==> config.mk <==
export PLATFORM = ihp-sg13g2
export DESIGN_NAME = muldiv_unit
export DESIGN_NICKNAME = d
export VERILOG_FILES = /design/src/rtl/muldiv_unit_pkg.sv /design/src/rtl/muldiv_datapath.sv /design/src/rtl/muldiv_unit.sv
export SDC_FILE = /design/constraint.sdc
export NUM_CORES = 1
export LEC_CHECK = 0
export BUFFER_PORTS_ARGS = -buffer_cell sg13g2_buf_2
export CAP_MARGIN = 20
export CORE_ASPECT_RATIO = 1.5
export CORE_MARGIN = 22
export CORE_UTILIZATION = 40
export DETAILED_ROUTE_END_ITERATION = 8
export GPL_ROUTABILITY_DRIVEN = 1
export PLACE_DENSITY = 0.67
export SYNTH_ARGS = -nofsm -noshare
export SYNTH_HDL_FRONTEND = slang
export SYNTH_SLANG_ARGS = --single-unit
==> constraint.sdc <==
create_clock -name clk -period 3.8 [get_ports clk]
set_clock_uncertainty 0.05 [all_clocks]
set_input_delay 0.95 -clock clk [delete_from_list [all_inputs] [get_ports clk]]
set_output_delay 0.95 -clock clk [all_outputs]
set_load 0.02 [all_outputs]
==> src/rtl/muldiv_unit_pkg.sv <==
// Shared constants for the iterative multiply/divide unit.
//   - RV32M funct3 encodings for the eight M-extension operations.
//   - FSM state encoding (2 bits).
//   - Helpers deciding which operands an operation treats as signed.
package muldiv_unit_pkg;

    localparam logic [2:0] F3Mul    = 3'b000;
    localparam logic [2:0] F3Mulh   = 3'b001;
    localparam logic [2:0] F3Mulhsu = 3'b010;
    localparam logic [2:0] F3Mulhu  = 3'b011;
    localparam logic [2:0] F3Div    = 3'b100;
    localparam logic [2:0] F3Divu   = 3'b101;
    localparam logic [2:0] F3Rem    = 3'b110;
    localparam logic [2:0] F3Remu   = 3'b111;

    typedef enum logic [1:0] {
        StIdle = 2'b00,
        StCalc = 2'b01,
        StFix  = 2'b10,
        StDone = 2'b11
    } state_e;

    // MUL is computed unsigned: its low half is sign-agnostic.
    function automatic logic op_a_signed(input logic [2:0] f);
        return (f == F3Mulh) || (f == F3Mulhsu) || (f == F3Div) || (f == F3Rem);
    endfunction

    function automatic logic op_b_signed(input logic [2:0] f);
        return (f == F3Mulh) || (f == F3Div) || (f == F3Rem);
    endfunction

endpackage

==> src/rtl/muldiv_datapath.sv <==
// Shift-add multiplier / restoring divider datapath on unsigned magnitudes.
// Ports:
//   clk, rst      clock, synchronous active-low reset (clears all state)
//   init          load operands: mul -> acc = {0, b}, div -> acc = {0, a}
//   step          perform one multiply or divide iteration
//   is_div        selects divide behaviour for init/step and for negation
//   negate        combinational two's-complement of the outputs
//   a_mag, b_mag  operand magnitudes
//   res_hi        mul: product high half; div: remainder
//   res_lo        mul: product low half;  div: quotient
module muldiv_datapath #(
    parameter int unsigned N = 32
) (
    input  logic         clk,
    input  logic         rst,
    input  logic         init,
    input  logic         step,
    input  logic         is_div,
    input  logic         negate,
    input  logic [N-1:0] a_mag,
    input  logic [N-1:0] b_mag,
    output logic [N-1:0] res_hi,
    output logic [N-1:0] res_lo
);

    logic [2*N-1:0] acc_q, acc_d;
    logic [N-1:0]   opnd_q, opnd_d;   // multiplicand or divisor

    logic [N-1:0]   hi, lo;
    logic [N:0]     add_sum;
    logic [N:0]     part_rem;
    logic [N:0]     diff;
    logic [2*N-1:0] mul_next, div_next, neg_full;
    logic [N-1:0]   neg_hi;

    always_comb begin
        hi       = acc_q[2*N-1:N];
        lo       = acc_q[N-1:0];
        // Multiply: conditionally add multiplicand into the high half, shift right with carry.
        add_sum  = {1'b0, hi} + {1'b0, opnd_q};
        mul_next = lo[0] ? {add_sum, lo[N-1:1]} : {1'b0, hi, lo[N-1:1]};
        // Divide: shift next dividend bit into the remainder, keep the difference if non-negative.
        part_rem = {hi, lo[N-1]};
        diff     = part_rem - {1'b0, opnd_q};
        div_next = diff[N] ? {part_rem[N-1:0], lo[N-2:0], 1'b0}
                           : {diff[N-1:0], lo[N-2:0], 1'b1};

        acc_d  = acc_q;
        opnd_d = opnd_q;
        if (init) begin
            acc_d  = {{N{1'b0}}, (is_div ? a_mag : b_mag)};
            opnd_d = is_div ? b_mag : a_mag;
        end else if (step) begin
            acc_d = is_div ? div_next : mul_next;
        end

        // A product is negated as one 2N-bit value; quotient and remainder independently.
        neg_full = -acc_q;
        neg_hi   = -hi;
        res_lo   = negate ? neg_full[N-1:0] : lo;
        res_hi   = negate ? (is_div ? neg_hi : neg_full[2*N-1:N]) : hi;
    end

    always_ff @(posedge clk) begin
        if (!rst) begin
            acc_q  <= '0;
            opnd_q <= '0;
        end else begin
            acc_q  <= acc_d;
            opnd_q <= opnd_d;
        end
    end

endmodule

==> src/rtl/muldiv_unit.sv <==
// Iterative RV M-extension multiply/divide unit (latency N+2, special divides 1).
// Ports:
//   clk, rst       clock, synchronous active-low reset
//   start, flush   request (accepted in IDLE/DONE), abort to IDLE (beats start)
//   funct3         M-extension operation select
//   op_a, op_b     rs1 / rs2 operands
//   busy           high in CALC and FIX (pipeline stall)
//   done           one-cycle pulse, result valid
//   result         last completed result, held until the next completion
module muldiv_unit
    import muldiv_unit_pkg::*;
#(
    parameter int unsigned N      = 32,
    parameter int unsigned FUNCT3 = 3
) (
    input  logic              clk,
    input  logic              rst,
    input  logic              start,
    input  logic              flush,
    input  logic [FUNCT3-1:0] funct3,
    input  logic [N-1:0]      op_a,
    input  logic [N-1:0]      op_b,
    output logic              busy,
    output logic              done,
    output logic [N-1:0]      result
);

    localparam int unsigned    CntW    = $clog2(N) + 1;
    localparam logic [CntW-1:0] CntLast = CntW'(N - 1);
    localparam logic [N-1:0]   MinNeg  = {1'b1, {(N - 1){1'b0}}};

    state_e              state_q, state_d;
    logic [CntW-1:0]     cnt_q, cnt_d;
    logic [FUNCT3-1:0]   funct3_q, funct3_d;
    logic                sign_a_q, sign_a_d, sign_b_q, sign_b_d;
    logic                busy_q, busy_d, done_q, done_d;
    logic [N-1:0]        result_q, result_d;

    logic                in_sign_a, in_sign_b, div_zero, div_ovf;
    logic [N-1:0]        a_mag, b_mag, res_hi, res_lo;
    logic                dp_init, dp_step, dp_is_div, dp_negate;

    always_comb begin
        in_sign_a = op_a_signed(funct3) & op_a[N-1];
        in_sign_b = op_b_signed(funct3) & op_b[N-1];
        a_mag     = in_sign_a ? -op_a : op_a;
        b_mag     = in_sign_b ? -op_b : op_b;
        div_zero  = funct3[2] && (op_b == '0);
        div_ovf   = ((funct3 == F3Div) || (funct3 == F3Rem)) && (op_a == MinNeg) && (&op_b);

        // Quotient and product take sign(a)^sign(b); remainder follows the dividend.
        case (funct3_q)
            F3Mulh, F3Mulhsu, F3Div: dp_negate = sign_a_q ^ sign_b_q;
            F3Rem:                   dp_negate = sign_a_q;
            default:                 dp_negate = 1'b0;
        endcase

        state_d   = state_q;
        cnt_d     = cnt_q;
        funct3_d  = funct3_q;
        sign_a_d  = sign_a_q;
        sign_b_d  = sign_b_q;
        busy_d    = 1'b0;
        done_d    = 1'b0;
        result_d  = result_q;
        dp_init   = 1'b0;
        dp_step   = 1'b0;
        dp_is_div = funct3_q[2];

        if (flush) begin
            state_d = StIdle;
        end else begin
            unique case (state_q)
                StIdle, StDone: begin
                    if (start) begin
                        funct3_d  = funct3;
                        sign_a_d  = in_sign_a;
                        sign_b_d  = in_sign_b;
                        cnt_d     = '0;
                        dp_init   = 1'b1;
                        dp_is_div = funct3[2];
                        if (div_zero) begin
                            state_d  = StDone;
                            done_d   = 1'b1;
                            result_d = funct3[1] ? op_a : '1;
                        end else if (div_ovf) begin
                            state_d  = StDone;
                            done_d   = 1'b1;
                            result_d = funct3[1] ? '0 : op_a;
                        end else begin
                            state_d = StCalc;
                            busy_d  = 1'b1;
                        end
                    end else begin
                        state_d = StIdle;
                    end
                end
                StCalc: begin
                    dp_step = 1'b1;
                    cnt_d   = cnt_q + CntW'(1);
                    busy_d  = 1'b1;
                    if (cnt_q == CntLast) begin
                        state_d = StFix;
                    end
                end
                StFix: begin
                    state_d = StDone;
                    done_d  = 1'b1;
                    if (funct3_q == F3Mul) begin
                        result_d = res_lo;
                    end else if (!funct3_q[2]) begin
                        result_d = res_hi;
                    end else begin
                        result_d = funct3_q[1] ? res_hi : res_lo;
                    end
                end
                default: state_d = StIdle;
            endcase
        end
    end

    always_ff @(posedge clk) begin
        if (!rst) begin
            state_q  <= StIdle;
            cnt_q    <= '0;
            funct3_q <= '0;
            sign_a_q <= 1'b0;
            sign_b_q <= 1'b0;
            busy_q   <= 1'b0;
            done_q   <= 1'b0;
            result_q <= '0;
        end else begin
            state_q  <= state_d;
            cnt_q    <= cnt_d;
            funct3_q <= funct3_d;
            sign_a_q <= sign_a_d;
            sign_b_q <= sign_b_d;
            busy_q   <= busy_d;
            done_q   <= done_d;
            result_q <= result_d;
        end
    end

    muldiv_datapath #(
        .N (N)
    ) u_datapath (
        .clk    (clk),
        .rst    (rst),
        .init   (dp_init),
        .step   (dp_step),
        .is_div (dp_is_div),
        .negate (dp_negate),
        .a_mag  (a_mag),
        .b_mag  (b_mag),
        .res_hi (res_hi),
        .res_lo (res_lo)
    );

    assign busy   = busy_q;
    assign done   = done_q;
    assign result = result_q;

endmodule
==> ihp-sg13g2_excerpts/config.mk <==
# From ihp-sg13g2/config.mk (excerpt)
# The design's config.mk overrides what is set with ?=.
export DONT_USE_CELLS += \
sg13g2_lgcp_1 \
sg13g2_sighold \
sg13g2_slgcp_1 \
sg13g2_dfrbp_2
export MIN_ROUTING_LAYER    ?= Metal2
export MAX_ROUTING_LAYER    ?= Metal5
==> ihp-sg13g2_excerpts/tech.lef <==
# From ihp-sg13g2/lef/sg13g2_tech.lef (excerpt)
LAYER Metal2
  TYPE ROUTING ;
  DIRECTION VERTICAL ;
  PITCH 0.48 ;
  WIDTH 0.20 ;
END Metal2
LAYER Metal3
  TYPE ROUTING ;
  DIRECTION HORIZONTAL ;
  PITCH 0.42 ;
  WIDTH 0.20 ;
END Metal3
LAYER Metal4
  TYPE ROUTING ;
  DIRECTION VERTICAL ;
  PITCH 0.48 ;
  WIDTH 0.20 ;
END Metal4
LAYER Metal5
  TYPE ROUTING ;
  DIRECTION HORIZONTAL ;
  PITCH 0.42 ;
  WIDTH 0.20 ;
END Metal5
# From ihp-sg13g2/lef/sg13g2_stdcell.lef (excerpt)
SITE CoreSite
  CLASS CORE ;
  SIZE 0.48 BY 3.78 ;
END CoreSite
==> ihp-sg13g2_excerpts/setRC.tcl <==
# From ihp-sg13g2/setRC.tcl (excerpt)
# Resistance in kohm and capacitance in pF, per um of wire. Final timing uses extracted values instead.
set_layer_rc -layer Metal2 -resistance 2.53519E-03 -capacitance 1.69121E-04
set_layer_rc -layer Metal3 -resistance 1.54329E-03 -capacitance 1.82832E-04
set_layer_rc -layer Metal4 -resistance 6.31424E-04 -capacitance 1.66454E-04
set_layer_rc -layer Metal5 -resistance 6.84051E-04 -capacitance 8.57431E-05
set_wire_rc -signal -resistance 2.07259E-03 -capacitance 1.73072E-04
set_wire_rc -clock -resistance 2.48603E-03 -capacitance 1.44812E-04
==> ihp-sg13g2_excerpts/cells.lib <==
/* Excerpt of the cell library that the flow read, with its values unchanged. Cells: for some kinds
   of gate, the type with the most total area after synthesis (run 1). Some cells of the worst setup
   path after layout (run 1) are included. Some of that path's arcs have their delay table, with
   only the index points near the path's slews and loads. Of an arc's conditions, only those that
   set its delay on the path are kept. Everything else is left out. */
/* ihp-sg13g2/lib/sg13g2_stdcell_typ_1p20V_25C.lib */
library (sg13g2_stdcell_typ_1p20V_25C) {
  delay_model : table_lookup;
  capacitive_load_unit (1,pf);
  leakage_power_unit : "1pW";
  time_unit : "1ns";
  voltage_unit : "1V";
  input_threshold_pct_fall : 50;
  input_threshold_pct_rise : 50;
  nom_temperature : 25;
  nom_voltage : 1.2;
  output_threshold_pct_fall : 50;
  output_threshold_pct_rise : 50;
  slew_lower_threshold_pct_fall : 20;
  slew_lower_threshold_pct_rise : 20;
  slew_upper_threshold_pct_fall : 80;
  slew_upper_threshold_pct_rise : 80;
  operating_conditions (sg13g2_stdcell_typ_1p20V_25C) {
    process : 1;
    temperature : 25;
    voltage : 1.2;
  }
  lu_table_template (TIMING_DELAY_7x7ds1) {
    variable_1 : input_net_transition;
    variable_2 : total_output_net_capacitance;
  }
  cell (sg13g2_a21oi_1) {
    area : 9.072;
    cell_leakage_power : 114.477;
    pin (Y) {
      direction : "output";
      function : "!((A1*A2)+B1)";
    }
    pin (A1) {
      direction : "input";
      capacitance : 0.00301392;
    }
    pin (A2) {
      direction : "input";
      capacitance : 0.00304949;
    }
    pin (B1) {
      direction : "input";
      capacitance : 0.00287829;
    }
  }
  cell (sg13g2_a221oi_1) {
    area : 14.5152;
    pin (Y) {
      direction : "output";
      function : "!((A1*A2)+(B1*B2)+C1)";
      timing () {
        related_pin : "A2";
        timing_sense : negative_unate;
        timing_type : combinational;
        when : "(A1 * B1 * !B2 * !C1)";
        cell_rise (TIMING_DELAY_7x7ds1) {
          index_1 ("0.0186, 0.0966");
          index_2 ("0.001, 0.0234");
          values ( \
            "0.118621, 0.318279", \
            "0.148888, 0.349803" \
          );
        }
      }
    }
    pin (A1) {
      direction : "input";
      capacitance : 0.00296655;
    }
    pin (A2) {
      direction : "input";
      capacitance : 0.00300247;
    }
    pin (B1) {
      direction : "input";
      capacitance : 0.00292453;
    }
    pin (B2) {
      direction : "input";
      capacitance : 0.00302059;
    }
    pin (C1) {
      direction : "input";
      capacitance : 0.0028559;
    }
  }
  cell (sg13g2_buf_2) {
    area : 9.072;
    pin (X) {
      direction : "output";
      function : "A";
      timing () {
        related_pin : "A";
        timing_sense : positive_unate;
        timing_type : combinational;
        cell_fall (TIMING_DELAY_7x7ds1) {
          index_1 ("0.0186, 0.0966");
          index_2 ("0.001, 0.0468");
          values ( \
            "0.0610477, 0.122568", \
            "0.0973287, 0.160149" \
          );
        }
      }
    }
    pin (A) {
      direction : "input";
      capacitance : 0.00261926;
    }
  }
  cell (sg13g2_dfrbpq_1) {
    area : 48.9888;
    cell_leakage_power : 510.516;
    pin (Q) {
      direction : "output";
      function : "IQ";
    }
    pin (CLK) {
      direction : "input";
      capacitance : 0.00276968;
    }
    pin (D) {
      direction : "input";
      capacitance : 0.00141962;
    }
    pin (RESET_B) {
      direction : "input";
      capacitance : 0.00508666;
    }
    ff (IQ,IQN) {
      clear : "RESET_B'";
      clocked_on : "CLK";
      next_state : "D";
    }
  }
  cell (sg13g2_nor2_1) {
    area : 7.2576;
    cell_leakage_power : 82.9235;
    pin (Y) {
      direction : "output";
      function : "!(A+B)";
    }
    pin (A) {
      direction : "input";
      capacitance : 0.00304068;
    }
    pin (B) {
      direction : "input";
      capacitance : 0.00291906;
    }
  }
  cell (sg13g2_nor4_2) {
    area : 21.7728;
    pin (Y) {
      direction : "output";
      function : "!(A+B+C+D)";
      timing () {
        related_pin : "D";
        timing_sense : negative_unate;
        timing_type : combinational;
        cell_rise (TIMING_DELAY_7x7ds1) {
          index_1 ("0.174, 0.3294");
          index_2 ("0.001, 0.0468, 0.078");
          values ( \
            "0.10441, 0.392836, 0.578081", \
            "0.129409, 0.45039, 0.636735" \
          );
        }
      }
    }
    pin (A) {
      direction : "input";
      capacitance : 0.00575888;
    }
    pin (B) {
      direction : "input";
      capacitance : 0.00571716;
    }
    pin (C) {
      direction : "input";
      capacitance : 0.00567206;
    }
    pin (D) {
      direction : "input";
      capacitance : 0.00553397;
    }
  }
  cell (sg13g2_or4_1) {
    area : 14.5152;
    pin (X) {
      direction : "output";
      function : "(A+B+C+D)";
      timing () {
        related_pin : "B";
        timing_sense : positive_unate;
        timing_type : combinational;
        cell_fall (TIMING_DELAY_7x7ds1) {
          index_1 ("0.0186, 0.0966");
          index_2 ("0.001, 0.0234");
          values ( \
            "0.181325, 0.268258", \
            "0.207851, 0.294941" \
          );
        }
      }
    }
    pin (A) {
      direction : "input";
      capacitance : 0.00258785;
    }
    pin (B) {
      direction : "input";
      capacitance : 0.00249715;
    }
    pin (C) {
      direction : "input";
      capacitance : 0.00246439;
    }
    pin (D) {
      direction : "input";
      capacitance : 0.00238229;
    }
  }
}
* The excerpt's cells in the synthesized netlist (run 1) *
instances and area
  cell              count  total area (µm²)
  dfrbpq_1          143    7005.4
  a21oi_1           266    2413.2
  nor2_1            309    2242.6
  a221oi_1          60     870.9
  buf_2             65     589.7
  nor4_2            8      174.2
  or4_1             9      130.6
  other types (35)  1556   15371.7
  total             2416   28798.3

* Worst setup path after layout (run 1), arc by arc *
Extracted parasitics: loads include the wires, and delays are computed at the effective capacitance, not at the whole load.

launch
  path kind = input-to-reg
  arrival at the input port = 0.9500 ns

arcs
  cell      timing arc  transitions   input wire delay (ns)  input slew (ns)  fanout  load capacitance (pF)  cell delay (ns)
  buf_2     A to X      fall to fall  0.0002                 0.0004           6       0.0371                 0.1003
  or4_1     B to X      fall to fall  0.0006                 0.0685           3       0.0177                 0.2629
  nor4_2    C to Y      fall to rise  0.0002                 0.0910           4       0.0167                 0.2083
  nand4_1   B to Y      rise to fall  0.0002                 0.1960           2       0.0201                 0.2896
  nor4_2    C to Y      fall to rise  0.0005                 0.2589           2       0.0088                 0.1947
  nand4_1   A to Y      rise to fall  0.0001                 0.1563           4       0.0188                 0.2541
  nor4_2    D to Y      fall to rise  0.0002                 0.2562           4       0.0366                 0.3547
  nor2b_2   A to Y      rise to fall  0.0016                 0.3708           4       0.0252                 0.1456
  nor2_2    B to Y      fall to rise  0.0006                 0.1127           1       0.0044                 0.0668
  o21ai_1   B1 to Y     rise to fall  0.0000                 0.0526           1       0.0068                 0.0662
  a21oi_2   A2 to Y     fall to rise  0.0000                 0.0708           4       0.0226                 0.1347
  buf_1     A to X      rise to rise  0.0002                 0.1459           8       0.0428                 0.2164
  inv_1     A to Y      rise to fall  0.0003                 0.1796           3       0.0172                 0.1252
  a221oi_1  A2 to Y     fall to rise  0.0001                 0.0965           1       0.0047                 0.1823
  nor2_1    B to Y      rise to fall  0.0000                 0.1427           1       0.0035                 0.0601

at the end point
  arrival = 3.6170 ns
  data required time = 3.9202 ns
  path slack = 0.3032 ns

==> flow_summary.ini, run 1 <==
[outcome]
status = finished, violations left
violations = max-fanout violations

[timing]
worstMarginPinSlew_ps = 639
period_share_pct = 92.0
relSlewSlack_pct = 74.5
hold_viol_final = 0
fin_tns_setup_ps = 0
rsz0062_at_grt = false
period_needed_ps = 3500
finalSetupViolCount = 0
drv_fanout = 1
timing.fmax_mhz = 286
fin_ws_ps = 303
hold_slack_ps = 242
drv_slew = 0

[pwr]
powerDensity_nw_per_um2 = 177
total_power_mw = 5.62
p_leak_nw = 2600
ir_worst_vdd_v = 0.0123

[placement]
place_hpwl_um = 67000
pre_cts_slack_ps = 104
io_buffers = 104
gp_congestion = 0.560

[setup_path]
path_class = in -> reg
cp.arrival_ps = 3620
critPathLaunchType = input port
crit_path_frequent_cell = nor4_2
cpLargestDelayFamily = simple AND/OR/NAND/NOR gates
crit_buf_inv = 3
cp_max_fo = 8
slowest_stage = nor4_2
setup.worst_path.end_class = flip-flop
required_ps = 3920
slowest_delay_ps = 350
crit_chain = buf_2 > or4_1 > nor4_2 > nand4_1 > nor4_2 > nand4_1 > nor4_2 > nor2b_2 > nor2_2 > o21ai_1 > a21oi_2 > buf_1 > inv_1 > a221oi_1 > nor2_1

[cts]
htree_levels = 5
clk_pin_slew_ps = 20
cts_tree = built
numCtsBuffers = 49
cts.repair.resized = 0
holdBufCountCts = 0
clock_sinks = 143
cts_setup_buffers = 0
clockRootBuffer = buf_16
clock_latency_ps = 300
ctsLongestPathBuffers = 3

[synthesis]
yosys.area.top_type = dfrbpq_1
synthCells = 2416
netlist_area_um2 = 28800
muxShareOfSynthArea_pct = 2.58
synth_top_area_share_pct = 24.3
ys_ff_latch = 143
synth_ff_type = dfrbpq_1
synth-xor-area-share_pct = 10.8
synth_comb_area_leader = simple AND/OR/NAND/NOR gates
synth_area_leaders = dfrbpq_1 24%, a21oi_1 8.4%, nor2_1 7.8%, xnor2_1 7.6%, nand2_1 7.4%
ys_warn_count = 1
yosys.area_share.simple_pct = 29.6
synth_cell_type_count = 42
synth-compound-area-share_pct = 20.7
synth_seq_area_share_pct = 24.3
syn_avg_cell_area_um2 = 11.9

[hold_path]
hold_path_class = reg -> reg

[final_layout]
syn2layout_area_growth_pct = 10.0
drive_above_1_share_pct = 7.04
antenna_cells = 0
layout.nets = 2671
layout_commonest_cell = nor2_1
final_cell_mix = 309 x nor2_1, 293 x nand2_1, 266 x a21oi_1

[floorplan]
die_w_um = 263
die_h_um = 373
die-area_um2 = 98000
initial_core_util_pct = 40.5
num_rows = 86
num_tap_cells = 0
ios = 105
core_area_um2 = 71200

[global_routing]
grt_max_degree = 17
grt_pass1_wl_um = 119000
antenna_found_initial = 0
first_global_vias = 16200
grt_use_total_pct = 10.7
grt-ovfl-total = 0

[drt]
first_pass_iters = 5
drc_errors = 0
first_iter_violations = 1722
routedWlPerCell_um = 30.8
wl_um = 80600
vias = 17700
vias_per_cell = 6.76
ant_nets = 0

[flow_run]
cap_viol_max_count = 0
==> through the flow <==
step	utilization [%]	area, um2	cells
after global placement	41.3	29400	2549
after floorplan	-	29800	2558
final	44.5	31700	2613
after global routing	44.5	31700	2613
after CTS	44.5	31700	2613
after detailed placement	41.3	29400	2549
==> where the power goes <==
part / total (mW) / switching, mW / internal (mW)
combinational: 0.881 / 0.562 / 0.319
clock: 2.58 / 0.701 / 1.88
sequential: 2.15 / 0.0483 / 2.11
total: 5.62 / 1.31 / 4.30
==> cell type report <==
cell class	count	area (um2)
sequential	143	7010
tie	143	1040
inverter	80	461
clock buffer	49	2220
fill	4456	39500
timing repair buffer	325	2550
multi-input combinational	1858	18300
clock inverter	15	81.6
==> Yosys cell counts (5+ instances only) <==
cell type and count:
nand2b_1 46, dfrbpq_1 143, xnor2_1 150, nand4_1 29, nor4_1 28, and3_1 14, or3_1 11, nand3b_1 29
xor2_1 65, a21oi_1 266, nor2b_1 31, inv_1 72, mux2_1 41, nand3_1 54, and2_1 35, buf_4 19
buf_2 65, a21o_1 24, nor3_1 68, a22oi_1 45, inv_2 5, buf_1 232, a221oi_1 60, nor2_1 309
or4_1 9, or2_1 25, buf_8 17, nand2_1 293, and4_1 6, nor4_2 8, o21ai_1 200
==> state kept, by name, summed over array words and instances, names as in the netlist <==
| name | count |
|---|---|
| cnt_q | 6 |
| funct3_q | 3 |
| busy | 1 |
| done | 1 |
| sign_b_q | 1 |
| u_datapath.acc_q | 64 |
| result | 32 |
| u_datapath.opnd_q | 32 |
| sign_a_q | 1 |
| state_q | 2 |
==> tightest hold or removal path: cells and delay by family (launching register included) <==
| family | cells | cell delay, ps |
|---|---|---|
| AOI/OAI and AO/OA | 1 | 40 |
| DFF | 1 | 180 |
| and+or+nand+nor | 1 | 40 |
==> final timing paths <==
| path | start | end | slack, ps | depth (start not counted) |
|---|---|---|---|---|
| max | op_b[0] | result[30] | 300 | 15 |
| min reg2reg | result[9] | result[9] | 240 | 2 |
| min | result[9] | result[9] | 240 | 2 |
| max reg2reg | u_datapath.acc_q[37] | u_datapath.acc_q[41] | 520 | 15 |
==> cells by family after synthesis <==
family	Yosys count
muxes	41
AOI/OAI and AO/OA	599
and+or+nand+nor	1003
other	1
DFF	143
xor gates and xnor gates	215
buffers and inverters	414
==> layer usage <==
layer | part of all wire (%) | wire length (um) | track usage [%]
Metal3 | 38 | 30700 | 14.2
Metal5 | 0.037 | 30 | 0
Metal2 | 49 | 39600 | 28.3
Metal4 | 13 | 10300 | 2.11
(Power assumes the default switching activity.)
==> run 2: changes to the inputs <==
Settings changed: CORE_UTILIZATION 40 to 64, PLACE_DENSITY 0.67 to 0.95, RECOVER_POWER set to 25.
==> run 2 against run 1 <==
Against the previous run:
- the run still ends with max-fanout violations unresolved
- non-clock buffer count fell by 2
- die area down 33%
- final area shrank 2.5%
- clock power is 27% lower
- clock-buffer cell count stayed put
- register-to-register slack got worse by 80 ps
- critical path type unchanged
- largest cell class unchanged
- largest power group is now sequential cells
==> flow_summary.ini, run 2 (synthesized netlist as in run 1, its figures left out) <==
[cts]
cts.repair.resized = 0
clk_pin_slew_ps = 30
cts_tree = built
clock_sinks = 143
holdBufCountCts = 0
cts_setup_buffers = 0
htree_levels = 5
clock_latency_ps = 380
ctsLongestPathBuffers = 3
clockRootBuffer = buf_8
numCtsBuffers = 49

[timing]
worstMarginPinSlew_ps = 625
period_share_pct = 91.5
relSlewSlack_pct = 75.1
period_needed_ps = 3480
fin_tns_setup_ps = 0
rsz0062_at_grt = false
fin_ws_ps = 325
timing.fmax_mhz = 288
hold_slack_ps = 256
drv_fanout = 1
finalSetupViolCount = 0
drv_slew = 0
hold_viol_final = 0

[final_layout]
syn2layout_area_growth_pct = 7.26
antenna_cells = 0
instances_no_fill = 2611
largest_register = u_datapath.acc_q
final_cell_mix = 309 x nor2_1, 293 x nand2_1, 266 x a21oi_1
largest_reg_flops = 64
layout_commonest_cell = nor2_1
layout.nets = 2669
fillers = 1965
drive_above_1_share_pct = 5.59

[flow_run]
cap_viol_max_count = 0

[global_routing]
grt_util_metal3_pct = 20.1
grt_use_total_pct = 16.3
grt-busiest-layer = Metal2
grt-ovfl-total = 0
grt_pass1_wl_um = 124000
grtUsagemetal4_pct = 7.11
first_global_vias = 17200
grt_use_metal2_pct = 41.1
grt_max_degree = 17
antenna_found_initial = 0

[pwr]
ir_worst_vdd_v = 0.00498
total_power_mw = 4.95
powerDensity_nw_per_um2 = 160
p_leak_nw = 1060

[setup_path]
required_ps = 3980
crit_path_frequent_cell = buf_1
cp_max_fo = 8
critPathLaunchType = input port
slowest_stage = nand4_1
cpLargestDelayFamily = simple AND/OR/NAND/NOR gates
path_class = in -> reg
cp.arrival_ps = 3650
setup.worst_path.end_class = flip-flop
crit_chain = buf_2 > or4_1 > nor4_2 > nand4_1 > nor4_2 > nand4_1 > nor4_2 > buf_1 > buf_1 > buf_1 > buf_1 > a21oi_1 > nor2_1 > o21ai_1 > a221oi_1
slowest_delay_ps = 310
crit_buf_inv = 5

[drt]
wl_um = 82900
vias_per_cell = 7.43
ant_nets = 0
first_iter_violations = 2657
first_pass_iters = 5
routedWlPerCell_um = 31.8
vias = 19400
drc_errors = 0

[placement]
dp.cells = 2547
place_hpwl_um = 61800
io_buffers = 104
gp_congestion = 0.564
pre_cts_slack_ps = 141

[hold_path]
hold_path_class = reg -> reg

[floorplan]
num_tap_cells = 0
die_h_um = 304
die-area_um2 = 66000
core_area_um2 = 44400
ios = 105
die_w_um = 217
num_rows = 68
initial_core_util_pct = 64.8

[outcome]
violations = max-fanout violations
status = finished, violations left
==> run 2: tightest hold or removal path: cells and delay by family (launching register included) <==
family / cells / cell delay [ps]
simple gates: 1 / 40
flops: 1 / 170
compound gates: 1 / 50
==> run 2: per-layer routing <==
layer / routed length (um) / vias up / share of wire [%]
Metal5: 636 / - / 0.77
Metal4: 19100 / 119 / 23
Metal3: 29500 / 2254 / 36
Metal2: 33700 / 8612 / 41
Metal1: - / 8418 / -
==> run 2: metrics by stage <==
stage,utilization (%),instance area [um2]
5_1_grt,69.5,30900
6_report,69.5,30900
3_3_place_gp,66.1,29400
4_1_cts,69.7,31000
2_1_floorplan,-,29800
3_5_place_dp,66.1,29400
==> run 2: worst paths after layout <==
check	start	endpoint	slack [ps]	depth (start not counted)
hold / removal	u_datapath.opnd_q[12]	u_datapath.opnd_q[12]	260	2
setup reg to reg	u_datapath.acc_q[34]	u_datapath.acc_q[34]	440	14
hold reg to reg	u_datapath.opnd_q[12]	u_datapath.opnd_q[12]	260	2
setup / recovery	op_b[0]	result[25]	320	15
==> run 2: final cells by class <==
class / instances / area [um2] / share of cell area [%]
Clock inverter: 15 / 81.6 / 0.264
Sequential cell: 143 / 7010 / 22.7
Inverter: 80 / 461 / 1.49
Tie cell: 143 / 1040 / 3.36
Clock buffer: 49 / 1500 / 4.87
Timing Repair Buffer: 323 / 2470 / 7.99
Multi-Input combinational cell: 1858 / 18300 / 59.3
==> run 2: report_power, final <==
part           switching (mW)  internal [mW]
Clock                   0.628           1.26
Sequential             0.0514           2.10
Combinational           0.591          0.318
==> run 3: changes to the inputs <==
Clock period 3.8 ns to 3.7 ns, I/O delays scaled along.
==> run 3 against run 2 <==
Against the previous run:
- the flow still finishes with violations (max-fanout violations)
- worst setup slack improved by 54 ps
- utilization about the same
- critical path depth increased by 1
- flip-flop and latch count unchanged
- via count decreased by 0.11%
- sequential power increased by 3%
- register-to-register slack got worse by 60 ps
- combinational power increased by 2.3%
==> flow_summary.ini, run 3 (synthesized netlist as in run 1, its figures left out) <==
[placement]
place_hpwl_um = 62100
dp.cells = 2548
placed_area_um2 = 29400
pre_cts_slack_ps = 192
io_buffers = 104
gp_congestion = 0.588

[floorplan]
num_tap_cells = 0
die-area_um2 = 66000
die_w_um = 217
num_rows = 68
initial_core_util_pct = 64.8
ios = 105
die_h_um = 304
core_area_um2 = 44400

[drt]
first_iter_violations = 2532
wl_um = 82900
ant_nets = 0
first_pass_iters = 5
drc_errors = 0
vias = 19400
routedWlPerCell_um = 31.7
vias_per_cell = 7.42

[setup_path]
required_ps = 3890
cp.arrival_ps = 3520
setup.worst_path.end_class = flip-flop
crit_path_frequent_cell = o21ai_1
path_class = reg -> reg
slowest_stage = xnor2_1
crit_chain = buf_1 > nor2b_1 > a221oi_1 > nor4_1 > o21ai_1 > a21o_2 > a21oi_2 > o21ai_1 > a221oi_1 > nor4_2 > xnor2_1 > buf_2 > buf_1 > a21oi_1 > o21ai_1 > o21ai_1
critPathLaunchType = flip-flop
slowest_delay_ps = 460
cp_max_fo = 7

[hold_path]
hold_path_class = reg -> reg

[timing]
rsz0062_at_grt = false
drv_fanout = 1
worstMarginPinSlew_ps = 565
fin_ws_ps = 379
timing.fmax_mhz = 301
hold_viol_final = 0
finalSetupViolCount = 0
hold_slack_ps = 250
fin_tns_setup_ps = 0
relSlewSlack_pct = 77.5
drv_slew = 0
period_needed_ps = 3320
period_share_pct = 89.8

[global_routing]
grt-ovfl-total = 0
grt_max_degree = 17
grt_pass1_wl_um = 125000
first_global_vias = 17200
grtUsagemetal4_pct = 7.34
antenna_found_initial = 0
grt_use_metal2_pct = 41.8
grt-busiest-layer = Metal2
grt_util_metal3_pct = 19.8
grt_use_total_pct = 16.4

[outcome]
violations = max-fanout violations
status = finished, violations left

[cts]
clock_latency_ps = 380
cts_setup_buffers = 0
cts.repair.resized = 0
holdBufCountCts = 0
cts_tree = built
ctsLongestPathBuffers = 3
numCtsBuffers = 49
htree_levels = 5
clk_pin_slew_ps = 30
clockRootBuffer = buf_8
clock_sinks = 143

[pwr]
clkPwrFrac_pct = 38.2
powerDensity_nw_per_um2 = 165
ir_worst_vdd_v = 0.00311
switching_power_mw = 1.30
p_sw_share_pct = 25.6
p_seq_share_pct = 43.5
internal_power_mw = 3.78
combPwrFrac_pct = 18.3
total_power_mw = 5.09
p_leak_nw = 1050

[flow_run]
cap_viol_max_count = 0

[final_layout]
layout_commonest_cell = nor2_1
largest_register = u_datapath.acc_q
drive_above_1_share_pct = 5.63
layout.nets = 2670
largest_reg_flops = 64
syn2layout_area_growth_pct = 7.29
final_cell_mix = 309 x nor2_1, 293 x nand2_1, 266 x a21oi_1
antenna_cells = 0
instances_no_fill = 2612
final_area_um2 = 30900
utilization_pct = 69.6
## run 3: changes by cell type in the layout (fill, tap and decap cells not counted), sizes merged
| cell | delta |
|---|---|
| buf | +1 |
## run 3: cell type report
cell class / count / area, um2
Multi-Input combinational cell: 1858 / 18300
Tie cell: 143 / 1040
Fill cell: 1974 / 13500
Clock buffer: 49 / 1500
Sequential cell: 143 / 7010
Inverter: 80 / 461
Clock inverter: 15 / 81.6
Timing Repair Buffer: 324 / 2480
## run 3: critical path, delay by kind of cell (launching register included)
kind	cells	cell delay (ps)
compound gates	9	1370
xor+xnor	1	460
buf+inv	3	520
flops	1	220
simple gates	3	540
## run 3: worst paths after layout
path | startpoint | end | slack, ps | cells past startpoint
worst max-delay path | u_datapath.acc_q[36] | u_datapath.acc_q[58] | 380 | 16
worst min-delay path | u_datapath.opnd_q[12] | u_datapath.opnd_q[12] | 250 | 2
worst max register to register | u_datapath.acc_q[36] | u_datapath.acc_q[58] | 380 | 16
worst min register to register | u_datapath.opnd_q[12] | u_datapath.opnd_q[12] | 250 | 2
## run 3: power groups by stage
stage / sequential (mW) / combinational (mW) / clock [mW]
3_5_place_dp: 2.22 / 0.862 / 0
6_report: 2.21 / 0.930 / 1.95
3_3_place_gp: 2.22 / 0.831 / 0
5_1_grt: 2.22 / 0.995 / 2.00
4_1_cts: 2.21 / 0.891 / 1.93
2_1_floorplan: 2.18 / 0.724 / 0
## run 3: layer usage
layer | wire length [um] | vias up
Metal1 | - | 8424
Metal2 | 33300 | 8507
Metal3 | 29200 | 2364
Metal4 | 19900 | 87
Metal5 | 588 | -
